===== src/rtl/flasher_step_scheduler_if.sv =====
// Board-side bus of the flasher step scheduler: button, divider control,
// pause and LED feedback in; step strobe, flick request and status out.
interface flasher_step_scheduler_if #(
    parameter int DIV_W = 24
);
    logic             btn_raw;
    logic             div_load;
    logic [DIV_W-1:0] div_val;
    logic             pause;
    logic [15:0]      led_in;
    logic             step_en;
    logic             flick;
    logic [1:0]       state_o;
    logic             overrun;

    modport slave (
        input  btn_raw, div_load, div_val, pause, led_in,
        output step_en, flick, state_o, overrun
    );

    modport master (
        output btn_raw, div_load, div_val, pause, led_in,
        input  step_en, flick, state_o, overrun
    );
endinterface


===== src/rtl/flasher_step_scheduler.sv =====
// Step scheduler for the 16-LED bound flasher: debounced flick latch,
// programmable step prescaler and IDLE/RUN/PAUSED sequencing.
module flasher_step_scheduler #(
    parameter int DIV_W       = 24,
    parameter int DIV_DEFAULT = 12_000_000,
    parameter int DEB_CYCLES  = 16,
    parameter int IDLE_STEPS  = 2
) (
    input  logic clk,
    input  logic rst_n,
    flasher_step_scheduler_if.slave bus
);
    localparam int DBW = $clog2(DEB_CYCLES + 1);
    localparam int ZW  = $clog2(IDLE_STEPS + 1);
    localparam logic [DIV_W-1:0] DIV_RST = DIV_W'(DIV_DEFAULT);

    typedef enum logic [1:0] {
        S_IDLE   = 2'b00,
        S_RUN    = 2'b01,
        S_PAUSED = 2'b10
    } state_t;

    logic             r_sync1, r_sync2;
    logic             r_db, r_db_q;
    logic [DBW-1:0]   r_db_cnt;
    logic             r_pend, r_overrun;
    logic [DIV_W-1:0] r_div, r_cnt;
    logic [ZW-1:0]    r_zcnt;
    state_t           r_state;

    logic w_rise, w_term, w_step, w_zero, w_reach;

    assign w_rise  = r_db & ~r_db_q;
    assign w_term  = (r_cnt == r_div - DIV_W'(1));
    // A coincident load or pause wins over the terminal count.
    assign w_step  = (r_state == S_RUN) & w_term & ~bus.div_load & ~bus.pause;
    assign w_zero  = (bus.led_in == 16'h0000);
    assign w_reach = w_zero & (r_zcnt == ZW'(IDLE_STEPS - 1));

    always_ff @(posedge clk or negedge rst_n) begin
        if (!rst_n) begin
            r_sync1  <= 1'b0;
            r_sync2  <= 1'b0;
            r_db     <= 1'b0;
            r_db_cnt <= '0;
        end else begin
            r_sync1 <= bus.btn_raw;
            r_sync2 <= r_sync1;
            // Count consecutive cycles the synced level disagrees with btn_db.
            if (r_sync2 != r_db) begin
                if (r_db_cnt == DBW'(DEB_CYCLES - 1)) begin
                    r_db     <= r_sync2;
                    r_db_cnt <= '0;
                end else begin
                    r_db_cnt <= r_db_cnt + DBW'(1);
                end
            end else begin
                r_db_cnt <= '0;
            end
        end
    end

    always_ff @(posedge clk or negedge rst_n) begin
        if (!rst_n) begin
            r_db_q    <= 1'b0;
            r_pend    <= 1'b0;
            r_overrun <= 1'b0;
        end else begin
            r_db_q    <= r_db;
            r_overrun <= w_rise & r_pend & ~w_step;
            if (w_step)      r_pend <= w_rise;
            else if (w_rise) r_pend <= 1'b1;
        end
    end

    always_ff @(posedge clk or negedge rst_n) begin
        if (!rst_n) begin
            r_div <= DIV_RST;
            r_cnt <= '0;
        end else if (bus.div_load) begin
            r_div <= (bus.div_val == '0) ? DIV_W'(1) : bus.div_val;
            r_cnt <= '0;
        end else if (r_state == S_RUN && !bus.pause) begin
            r_cnt <= w_term ? '0 : r_cnt + DIV_W'(1);
        end else if (r_state == S_IDLE) begin
            r_cnt <= '0;
        end
    end

    always_ff @(posedge clk or negedge rst_n) begin
        if (!rst_n) begin
            r_state <= S_IDLE;
            r_zcnt  <= '0;
        end else begin
            case (r_state)
                S_IDLE: begin
                    r_zcnt <= '0;
                    if (r_pend) r_state <= S_RUN;
                end
                S_RUN: begin
                    if (bus.pause) begin
                        r_state <= S_PAUSED;
                    end else if (w_step) begin
                        if (w_reach) begin
                            // A pending flick restarts the sequence instead of idling.
                            r_zcnt <= '0;
                            if (!r_pend) r_state <= S_IDLE;
                        end else begin
                            r_zcnt <= w_zero ? r_zcnt + ZW'(1) : '0;
                        end
                    end
                end
                S_PAUSED: begin
                    if (!bus.pause) r_state <= S_RUN;
                end
                default: r_state <= S_IDLE;
            endcase
        end
    end

    assign bus.step_en = w_step;
    assign bus.flick   = r_pend;
    assign bus.state_o = r_state;
    assign bus.overrun = r_overrun;
endmodule


===== src/flat_wrapper.sv =====
// flat-port wrapper written by rule: the top's interface ports become plain ports
module flasher_step_scheduler_flat 
#(
    parameter int DIV_W       = 24,
    parameter int DIV_DEFAULT = 12_000_000,
    parameter int DEB_CYCLES  = 16,
    parameter int IDLE_STEPS  = 2
)
  (clk, rst_n, bus_btn_raw, bus_div_load, bus_div_val, bus_pause, bus_led_in, bus_step_en, bus_flick, bus_state_o, bus_overrun);
  flasher_step_scheduler_if #(.DIV_W(DIV_W)) bus_i ();
  input  logic clk;
  input  logic rst_n;
  input wire logic [$bits(bus_i.btn_raw)-1:0] bus_btn_raw;
  input wire logic [$bits(bus_i.div_load)-1:0] bus_div_load;
  input wire logic [$bits(bus_i.div_val)-1:0] bus_div_val;
  input wire logic [$bits(bus_i.pause)-1:0] bus_pause;
  input wire logic [$bits(bus_i.led_in)-1:0] bus_led_in;
  output wire logic [$bits(bus_i.step_en)-1:0] bus_step_en;
  output wire logic [$bits(bus_i.flick)-1:0] bus_flick;
  output wire logic [$bits(bus_i.state_o)-1:0] bus_state_o;
  output wire logic [$bits(bus_i.overrun)-1:0] bus_overrun;
  assign bus_i.btn_raw = bus_btn_raw;
  assign bus_i.div_load = bus_div_load;
  assign bus_i.div_val = bus_div_val;
  assign bus_i.pause = bus_pause;
  assign bus_i.led_in = bus_led_in;
  assign bus_step_en = bus_i.step_en;
  assign bus_flick = bus_i.flick;
  assign bus_state_o = bus_i.state_o;
  assign bus_overrun = bus_i.overrun;
  flasher_step_scheduler #(.DIV_W(DIV_W), .DIV_DEFAULT(DIV_DEFAULT), .DEB_CYCLES(DEB_CYCLES), .IDLE_STEPS(IDLE_STEPS)) u_core (.clk(clk), .rst_n(rst_n), .bus(bus_i));
endmodule

===== config.mk =====
export PLATFORM = ihp-sg13g2
export DESIGN_NAME = flasher_step_scheduler_flat
export DESIGN_NICKNAME = d
export VERILOG_FILES = /design/src/rtl/flasher_step_scheduler_if.sv /design/src/rtl/flasher_step_scheduler.sv /design/src/flat_wrapper.sv
export SDC_FILE = /design/constraint.sdc
export NUM_CORES = 1
export LEC_CHECK = 0
export ABC_AREA = 1
export BUFFER_PORTS_ARGS = -buffer_cell sg13g2_buf_2
export CAP_MARGIN = 10
export CORE_ASPECT_RATIO = 2
export CORE_UTILIZATION = 40
export DETAILED_ROUTE_END_ITERATION = 8
export PLACE_DENSITY = 0.66
export SYNTH_ARGS = -nofsm -noshare
export SYNTH_HDL_FRONTEND = slang
export SYNTH_SLANG_ARGS = --single-unit

===== constraint.sdc =====
create_clock -name clk -period 3.05 [get_ports clk]
set_input_delay 0.1525 -clock clk [delete_from_list [all_inputs] [get_ports clk]]
set_output_delay 0.1525 -clock clk [all_outputs]
set_load 0.005 [all_outputs]

# After elaboration in Yosys (flattened, before gate mapping)
# Cells that the tools add are included.
# word_totals
word_cells,71
latchBits,0
out_inout_bits,5
input_bits,45
memories,0
romBits,0
ff_bits,63
mem_bits_rw,0
# classes
magnitude_cmp,0
n_mux,21
n_bitwise,11
shift,0
n_div,0
n_eq_ne,13
addsub,4
n_mul,0
n_reduce_logical,11
# ops
cell,n
$mux W24,5
$add A24 B1 Y24 const B,1
$eq A24 B24 Y1,1
$logic_not A24 Y1,1
$sub A24 B1 Y24 const B,1
$mux W2,10
$logic_not A16 Y1,1
$mux W5,2
$and A1 B1 Y1,7
$ne A3 B2 Y1 const B,2
$pmux W2 S3,1
$add A5 B1 Y5 const B,1
$eq A5 B4 Y1 const B,1
$reduce_and A5 Y1,1
$eq A2 B1 Y1 const B,2
$ne A2 B1 Y1 const B,2
$ne A2 B2 Y1 const B,2
$not A1 Y1,4
$pmux W2 S2,1
$reduce_bool A2 Y1,2
$ne A3 B3 Y1 const B,1
$reduce_and A3 Y1,1
$reduce_bool A3 Y1,1
$add A2 B1 Y2 const B,1
other kinds (7),8

# Depth between registers and ports, before layout
# Gate-level depths: netlist (run 1).
# logic_depth
ltp_word,8
ltp_mapped,25

# Worst setup path before layout (run 1)
# OpenSTA, ideal clock, no wires.
# synth_path
kind,register -> register
start,register u_core.r_div[0]
end,register u_core.r_cnt[7]
path_slack_ps,800
path_stages_with_launch,22
synth_period_minus_slack_ps,2250
t_required_ps,2924
arrival_time_ps,2124
path_buffers,1
cell_sequence,dfrbpq_1 -> nor2_2 -> nand4_1 -> nor3_2 -> nand4_1 -> nor3_2 -> nand3_1 -> nor3_2 -> nand3_1 -> nor2_2 -> nand3_1 -> nand2_2 -> nand2_1 -> nand2_1 -> nand2_2 -> nor3_2 -> nand2_2 -> nand2_2 -> nand2_2 -> inv_4 -> buf_16 -> nor3_2
# synth_between
elab_chain_cells,5
# synth_rtl
item,line_no,rtl
start: declaration,flasher_step_scheduler.sv:27,"logic [DIV_W-1:0] r_div, r_cnt;"
start signal: assignment,flasher_step_scheduler.sv:81,r_div <= (bus.div_val == '0) ? DIV_W'(1) : bus.div_val;
$sub A24 B1 Y24,flasher_step_scheduler.sv:34,assign w_term = (r_cnt == r_div - DIV_W'(1));
$eq A24 B24 Y1,flasher_step_scheduler.sv:34,
$mux W24,flasher_step_scheduler.sv:84,r_cnt <= w_term ? '0 : r_cnt + DIV_W'(1);
$mux W24,flasher_step_scheduler.sv:83,end else if (r_state == S_RUN && !bus.pause) begin
$mux W24,flasher_step_scheduler.sv:80,end else if (bus.div_load) begin
end signal: assignment,flasher_step_scheduler.sv:84,
end: declaration,flasher_step_scheduler.sv:27,
# No other way between the ends.
# A chain may end at the register's enable or synchronous reset.

# Worst setup path in the final report (run 1)
# layout_path
start,register u_core.r_div[0]
end,output port bus_step_en
# layout_between
elab_chain_cells,5
# layout_rtl
item,line_no,rtl
$sub A24 B1 Y24,flasher_step_scheduler.sv:34,
$eq A24 B24 Y1,flasher_step_scheduler.sv:34,
$and A1 B1 Y1 (3 in a row),flasher_step_scheduler.sv:36,assign w_step = (r_state == S_RUN) & w_term & ~bus.div_load & ~bus.pause;
end: declaration,flat_wrapper.sv:18,output wire logic [$bits(bus_i.step_en)-1:0] bus_step_en;
# No other way between the ends.

==> results.txt, run 1 <==
* Simple logic cell fraction of the synthesized area: 0.345
- Register bit count reported by yosys: 63
- Fmax: 359 MHz
- The floorplan step defined a die boundary enclosing 27100 sq um.
- After global routing the overflow that remains totals 0.
* Max-cap violations: 0
- Worst slew slack as a fraction of its limit: 0.860
* GRT Total Usage: 0.0691
* Vias in the first global route: 3099
- Setup-violating endpoint count in the final report: 0
- Number of nets with antenna violations after detailed routing: 0
* Layout overhead on the synthesized area: 20.7%
- The floorplan step set the die height to 216 um.
- After detailed routing, the number of remaining DRC violations is 0.
* Leak pwr: 0.552 uW
- Overall routed net length: around 13000 um
- Largest family of logic cells by synthesized area: simple AND/OR/NAND/NOR gates
- The number of antenna violations at the first check in global routing is 0.
- DRT iter0 DRCs: 209
* Most numerous cell in the Yosys netlist: sg13g2_nand2_1
- Per-cell routed wire length: 24.5 um
- Half-perimeter wire length after detailed placement: 10600 um
- The most used flip-flop cell after synthesis is sg13g2_dfrbpq_1.
- Post-Syn Nets: a little under 500
* Top-Level Pins: 50
- Syn Inst Count: 440
- STA puts the critical path data required time at 2.90 ns.
- The first global-routing pass estimated between 20000 and 25000 um of wire.
- The flow ran to the end, but the final reports show violations.
- For this run, the number of Yosys warnings is 1.
- The clock passes through at most 2 buffers.
- After detailed placement, the total cell area comes to 7010 sq um.
* CTS tree: done
- The total area inside the core boundary comes to 16000 sq um.
- Counting I/O delays and the setup requirement, the final critical path takes 2.79 ns.
- Setup Crit Path Kind: reg -> out
- Synthesized-area fraction occupied by xor and xnor cells: 0.0509
* Cell variety after synth: 29
- Routed length on Metal2: ~8000 um
- The die is 126 um wide.
- Top layer reached by signal wires: Metal4
- Filler cell count: 950
* Startpoint Class: flop
* Root Driver: sg13g2_buf_8
- Of the total power, the share spent switching nets is 0.191.
* Final number of hold-violating endpoints: 0
- The number of max-fanout violations in the final report came to 1.
- Avg Synthesized Cell Area: 14.9 sq um
- Transition time at the pin with the least slew margin: 0.352 ns
- Number of levels the H-tree was split into: 4
- Routability-driven placement finished with a final weighted congestion of 0.528.
- Total iterations of the first detailed-routing run: 4
- Top post-synthesis cells by count: sg13g2_nand2_1, sg13g2_dfrbpq_1, sg13g2_inv_1
* Mux cell area share after synthesis: 0.00831
* Detailed-routed wire length on Metal3: around 4300 um
- Failing checks: max-fanout violations
- Compound-cell area share of the yosys netlist: 0.0518
- Largest net degree at the start of global routing: 17
- Total CTS buffers: 17
- Summed over all nets, wire length on Metal4 after detailed routing comes to roughly 680 um.
* Share of cells above drive strength 1: 0.229
* Max VDD drop: approximately 2.2 mV
* I/O Buffers: 49
- Clock-pin transition on the worst setup and hold timing paths: 0.03 ns
- In the finished design, the share of the clock period the worst path needs comes to 0.914.
- The mapped netlist covers 6550 sq um.
- Standard-cell row count: 47
- Initial Util: 0.409
- Number of tapcells: 0
- Using the TritonRoute via totals, the vias-per-cell ratio works out to roughly 6.
- Setup TNS after final layout: 0 ns
- Portion of total power attributed to combinational logic: 0.099
* Quantity of gates resized following cts: 0
- The clock arrives with 0.00698 ns of skew.
- Pwr dens: 320 nW/um^2
- Largest area contributor in the synthesized netlist: sg13g2_dfrbpq_1
- For this run, the register share of the synthesized area comes to 0.471.
- Detailed routing inserted a total of 3183 vias.
- The final-report max-slew violation count is 0.
* Clock latency reported for the late side of the worst-skew pair: ~0.29 ns
* Largest driver fanout on the critical path: 5
- Flop pwr share: 0.477
- The tree built by TritonCTS fans out to 63 sinks.
- Number of antenna repair diodes: 0
- Post-route standard cell area excluding fillers: 7910 sq um
- Ranked by total cell area, the synthesized netlist is headed by sg13g2_dfrbpq_1, sg13g2_nand2_1, sg13g2_nor3_2.
- Of the total power, the clock network draws 0.425.
* Final layout net count: ~570
- Portion of synthesized cell area occupied by the leading cell type: 0.471
- Summed over all nets, the switching power comes to 483 uW.
- Unrepaired setup endpoints after global routing: no
- At the worst endpoint, the arrival time is 2.63 ns.
- Power Internal: 2050 uW
- Sort of element at the end of the critical path: output pin
* Worst hold-check path type: in -> reg
[path summary, 6_finish.rpt]
kind | from | to | slack, ns | cells past startpoint
min in group asynchronous | rst_n | u_core.r_cnt[9]$_DFFE_PN0P_ | 0.10 | 1
hold reg to reg | u_core.r_sync1$_DFF_PN0_ | u_core.r_sync2$_DFF_PN0_ | 0.20 | 0
setup reg to reg | u_core.r_div[0]$_DFFE_PN0P_ | u_core.r_cnt[17]$_DFFE_PN0P_ | 0.34 | 22
setup / recovery | u_core.r_div[0]$_DFFE_PN0P_ | bus_step_en | 0.26 | 19
hold / removal | bus_div_val[11] | u_core.r_div[11]$_DFFE_PN1P_ | 0.01 | 2
max in group asynchronous | rst_n | u_core.r_sync2$_DFF_PN0_ | 2.10 | 5
[worst max-delay path: stages, from the launching register on]
cell and delay, ns:
sg13g2_dfrbpq_1 0.21, sg13g2_nor2_2 0.09, sg13g2_nand4_1 0.21, sg13g2_nor3_2 0.16
sg13g2_nand4_1 0.14, sg13g2_buf_4 0.11, sg13g2_nor3_2 0.11, sg13g2_nand3_1 0.18
sg13g2_nor3_2 0.11, sg13g2_nand3_1 0.10, sg13g2_buf_4 0.10, sg13g2_nor2_2 0.05
sg13g2_nand3_1 0.13, sg13g2_nor2_2 0.10, sg13g2_nand2_2 0.07, sg13g2_nand3_1 0.05
sg13g2_nor2b_2 0.13, sg13g2_nand2_2 0.09, sg13g2_nor2_2 0.09, sg13g2_buf_2 0.10
[state kept, by name, indices dropped and copies added (netlist names)]
register            flops
u_core.r_sync1          1
u_core.bus.state_o      2
u_core.r_sync2          1
u_core.r_zcnt           2
u_core.r_cnt           24
u_core.r_db_q           1
u_core.r_db_cnt         5
u_core.bus.flick        1
u_core.r_div           24
u_core.r_db             1
u_core.bus.overrun      1
[layout make-up]
type                    instances  area [sq um]  share of cell area
repair buffers                 77           733              0.0927
inverters                      60           345              0.0436
flip-flops and latches         63          3090               0.390
multi-input cells             310          2990               0.378
clock buffers                  17           749              0.0948
clock inverters                 1          5.44            0.000688
[power by group through the flow]
stage | Combinational (uW) | Sequential (uW) | Clock, uW
4_1_cts | 249 | 1210 | 1090
2_1_floorplan | 192 | 1210 | 0
3_3_place_gp | 235 | 1220 | 0
5_1_grt | 277 | 1210 | 1130
3_5_place_dp | 243 | 1220 | 0
6_report | 250 | 1210 | 1070
[cells in the final DEF (no fill, tap or decap), types with 16 or more instances in the layout]
master,Yosys,routed
sg13g2_buf_2,0,53
sg13g2_o21ai_1,20,20
sg13g2_nand3_1,32,32
sg13g2_xnor2_1,21,21
sg13g2_nor2_1,48,48
sg13g2_inv_1,54,55
sg13g2_nand2_1,81,81
sg13g2_dfrbpq_1,63,63
sg13g2_buf_16,2,16
sg13g2_nor3_2,22,22
[metrics by stage]
step,hold WS [ns],util,total power [uW],setup slack [ns],instances
2_1_floorplan,0.184,-,1400,0.800,440
3_3_place_gp,0.188,0.437,1450,0.368,501
3_5_place_dp,0.187,0.437,1460,0.270,501
4_1_cts,0.000954,0.490,2550,0.109,525
5_1_grt,0.00356,0.493,2620,0.0198,528
6_report,0.0119,0.493,2530,0.263,528
[logic make-up after synthesis]
| logic type | after synthesis |
|---|---|
| AO/OA/AOI/OAI | 37 |
| XOR/XNOR | 23 |
| buffers and inverters | 67 |
| flip-flops | 63 |
| multiplexers | 3 |
| AND/OR/NAND/NOR | 247 |
[what timing repair did]
| action | in CTS | in global routing |
|---|---|---|
| setup buffers | 0 | 2 |
| hold buffers | 6 | 1 |
| endpoints found under the hold margin | 6 | 1 |
| endpoints found under the setup margin | 0 | 18 |
[routing by layer]
layer | vias to the layer above | GRT usage
Metal1 | 1660 | -
Metal2 | 1436 | 0.205
Metal3 | 87 | 0.0817
Metal4 | 0 | 0.00424
Metal5 | - | 0
(Power assumes the default switching activity.)
==> inputs of run 2 (changes only) <==
CTS_BUF_LIST = sg13g2_buf_8   (was not set)
==> results.txt, run 2 (synthesis results as in run 1) <==
* Half-perimeter wire length after detailed placement: 10600 um (unchanged)
- Core region area: 16000 sq um (unchanged)
* Number of tapcells: 0 (unchanged)
* Wire length on Metal4: 811 um (+19%)
- Layout overhead on the synthesized area: 13.6%
- The post-detailed-route via-to-cell ratio came to 5.98 (-0.82%).
- The total inserted antenna cells was 0 (unchanged).
- Total iterations of the first detailed-routing run: 4 (unchanged)
- Final clock period utilization by the worst path: 0.901 (-0.0130)
* Hold path endpoint: u_core.r_div[12]$_DFFE_PN1P_
* DRT iter0 DRCs: 164 (-22%)
- The clock latency on the worst-skew pair was 0.22 ns (-0.07 ns).
- GRT Total Usage: 0.0683 (-0.000820)
- The clock sink total came to 63 (unchanged).
- The number of vias after detailed routing came to 3115 (-2.1%).
- Root Driver: sg13g2_buf_8
* R2r setup slk: 0.32 ns (-0.02 ns)
- In this run the most critical hold path is launched from bus_div_val[12].
- The chip width was 126 um (unchanged).
* Failing checks: max-fanout violations
- Share of cells above drive strength 1: 0.230 (+0.00116)
* Buffer levels on the longest clock path: 2 (unchanged)
- I/O Buffers: 49 (unchanged)
* Worst endpoint data arrival time: 2.60 ns (-0.03 ns)
* Number of pins exceeding their max-slew limit in the final report: 0 (unchanged)
- Transition time at the pin with the least slew margin: 0.353 ns (+0.000919 ns)
* Setup Crit Path Kind: reg -> out
- Hold Crit Depth: 2 (unchanged)
- The largest registers in the layout are u_core.r_cnt (24), u_core.r_div (24), u_core.r_db_cnt (5).
- Pwr dens: 279 nW/um^2 (-13%)
- The flow ran to the end, but the final reports show violations.
- The number of antenna violations at the first check in global routing came to 0 (unchanged).
* DP Cell Count: 501 (unchanged)
- The minimum clock period was 2.75 ns (-0.0396 ns).
* Overall routed net length: 12700 um (-1.5%)
- The initial core utilization was 0.409 (unchanged).
* Max-fanout violation count: 1 (unchanged)
- The worst ir drop on vdd is 3.96 mV (+77%).
* Number of levels the H-tree was split into: 4 (unchanged)
- Standard-cell row count: 47 (unchanged)
- Total Die Area: 27100 sq um (unchanged)
- Max-cap violations: 0 (unchanged)
- Worst slew slack as a fraction of its limit: 0.859 (about the same)
* Count of unresolved DRC violations after routing: 0 (unchanged)
- Largest net degree at the start of global routing: 17 (unchanged)
- Detailed-routed wire length on Metal3: 4230 um (-0.66%)
- The worst setup path is launched from a flop.
- RePlAce Congestion: 0.528 (unchanged)
- The highest clock rate was 364 MHz (+1.4%).
* Sort of element at the end of the critical path: output pin
- Die Height: 216 um (unchanged)
- Worst hold-check path type: in -> reg
- The number of global-route vias before repair was 3064 (-1.1%).
- Leaving out fill and tap cells, the most frequent cell in the layout is sg13g2_nand2_1.
- Setup Skew: 0.00550 ns (-0.00147 ns)
* Final number of hold-violating endpoints: 0 (unchanged)
- Setup TNS after final layout: 0 ns (unchanged)
- The clock transition at the register clock pins on the worst setup and hold paths after CTS was 0.03 ns (about the same).
* Setup-violating endpoint count in the final report: 0 (unchanged)
* Leading cell types in the layout, fill and taps excluded: sg13g2_nand2_1, sg13g2_dfrbpq_1, sg13g2_inv_1
* Unrepaired setup endpoints after global routing: no
- The number of nets in the layout was 567 (-1.2%).
- Top-Level Pins: 50 (unchanged)
- Endpoint of the worst register-to-register path: u_core.r_cnt[17]$_DFFE_PN0P_
- Per-cell routed wire length: 24.4 um (-0.16%)
- Layout Cells excl Fill: 521 (-1.3%)
- Number of nets with antenna violations after detailed routing: 0 (unchanged)
- Leak pwr: 0.568 uW (+2.9%)
- Launching point of the worst reg2reg path: u_core.r_div[0]$_DFFE_PN0P_
- The first-pass GRT wire length was 20000 um (-0.72%).
* CTS tree: done
- The CTS buffer count is 17 (unchanged).
* Remaining global-route overflow: 0 (unchanged)
- Logic depth of the worst register-to-register path: 21 (-4.5%)
- Required time at the endpoint of the critical path: 2.90 ns (about the same)
* Largest driver fanout on the critical path: 5 (unchanged)
- The length of routed wiring on Metal2 was 7690 um (-3.7%).
==> run 2: cell types whose count changed in the layout (fill, tap and decap cells not counted), sizes merged <==
cell	change
buf	-1
dlygate4sd3	-6
==> run 2: per-layer routing <==
metal	vias to the layer above	track usage	part of all wire
Metal1	1649	-	-
Metal2	1379	0.200	0.60
Metal3	87	0.0832	0.33
Metal4	0	0.00339	0.064
Metal5	-	0	0
==> run 2: report_power, final <==
part,switching (uW),internal [uW],total (uW)
Sequential,32.9,1170,1210
Combinational,157,85.9,243
Clock,222,405,627
Total,412,1660,2080
==> run 2: metrics by stage <==
stage / hold slack (ns) / power (uW) / area, sq um / worst slack [ns] / utilization
after floorplan: 0.184 / 1400 / 6550 / 0.800 / -
after global placement: 0.188 / 1450 / 7010 / 0.368 / 0.437
after detailed placement: 0.187 / 1460 / 7010 / 0.270 / 0.437
after CTS: 0.0528 / 2100 / 7430 / 0.209 / 0.464
after global routing: 0.0473 / 2160 / 7450 / 0.0185 / 0.464
final: 0.0696 / 2080 / 7450 / 0.302 / 0.464
==> run 2: layout make-up <==
| cell class | instances | area (sq um) |
|---|---|---|
| multi-input cells | 310 | 2990 |
| clock inverters | 1 | 5.44 |
| clock buffers | 17 | 401 |
| inverters | 60 | 345 |
| repair buffers | 70 | 621 |
| flip-flops and latches | 63 | 3090 |
| fillers | 980 | 8590 |
==> run 2: worst max path at each step <==
| stage | endpoint | cells past startpoint | start | slack [ns] |
|---|---|---|---|---|
| floorplan | u_core.r_cnt[7]$_DFFE_PN0P_ | 21 | u_core.r_div[0]$_DFFE_PN0P_ | 0.80 |
| global placement | u_core.r_cnt[22]$_DFFE_PN0P_ | 23 | u_core.r_cnt[1]$_DFFE_PN0P_ | 0.37 |
| detailed placement | u_core.r_cnt[17]$_DFFE_PN0P_ | 20 | u_core.r_div[0]$_DFFE_PN0P_ | 0.27 |
| CTS | bus_step_en | 17 | u_core.r_div[0]$_DFFE_PN0P_ | 0.21 |
| global route | bus_step_en | 17 | u_core.r_div[0]$_DFFE_PN0P_ | 0.02 |
| finish | bus_step_en | 18 | u_core.r_div[0]$_DFFE_PN0P_ | 0.30 |
==> run 2: worst max-delay path, cell delays in order (launching register included) <==
cell	delay, ns
sg13g2_dfrbpq_1	0.21
sg13g2_nor2_2	0.09
sg13g2_nand4_1	0.20
sg13g2_nor3_2	0.15
sg13g2_nand4_1	0.14
sg13g2_buf_4	0.11
sg13g2_nor3_2	0.11
sg13g2_nand3_1	0.18
sg13g2_nor3_2	0.11
sg13g2_nand3_1	0.21
sg13g2_nor2_2	0.08
sg13g2_nand3_1	0.14
sg13g2_nor2_2	0.10
sg13g2_nand2_2	0.07
sg13g2_nand3_1	0.05
sg13g2_nor2b_2	0.13
sg13g2_nand2_2	0.09
sg13g2_nor2_2	0.10
sg13g2_buf_2	0.10
==> run 2: what timing repair did <==
action | 4_1_cts | 5_1_grt
resized for setup | 0 | 0
setup endpoints to repair | 0 | 16
setup buffers | 0 | 1
endpoints found under the hold margin | 1 | 0
hold buffers | 1 | 0
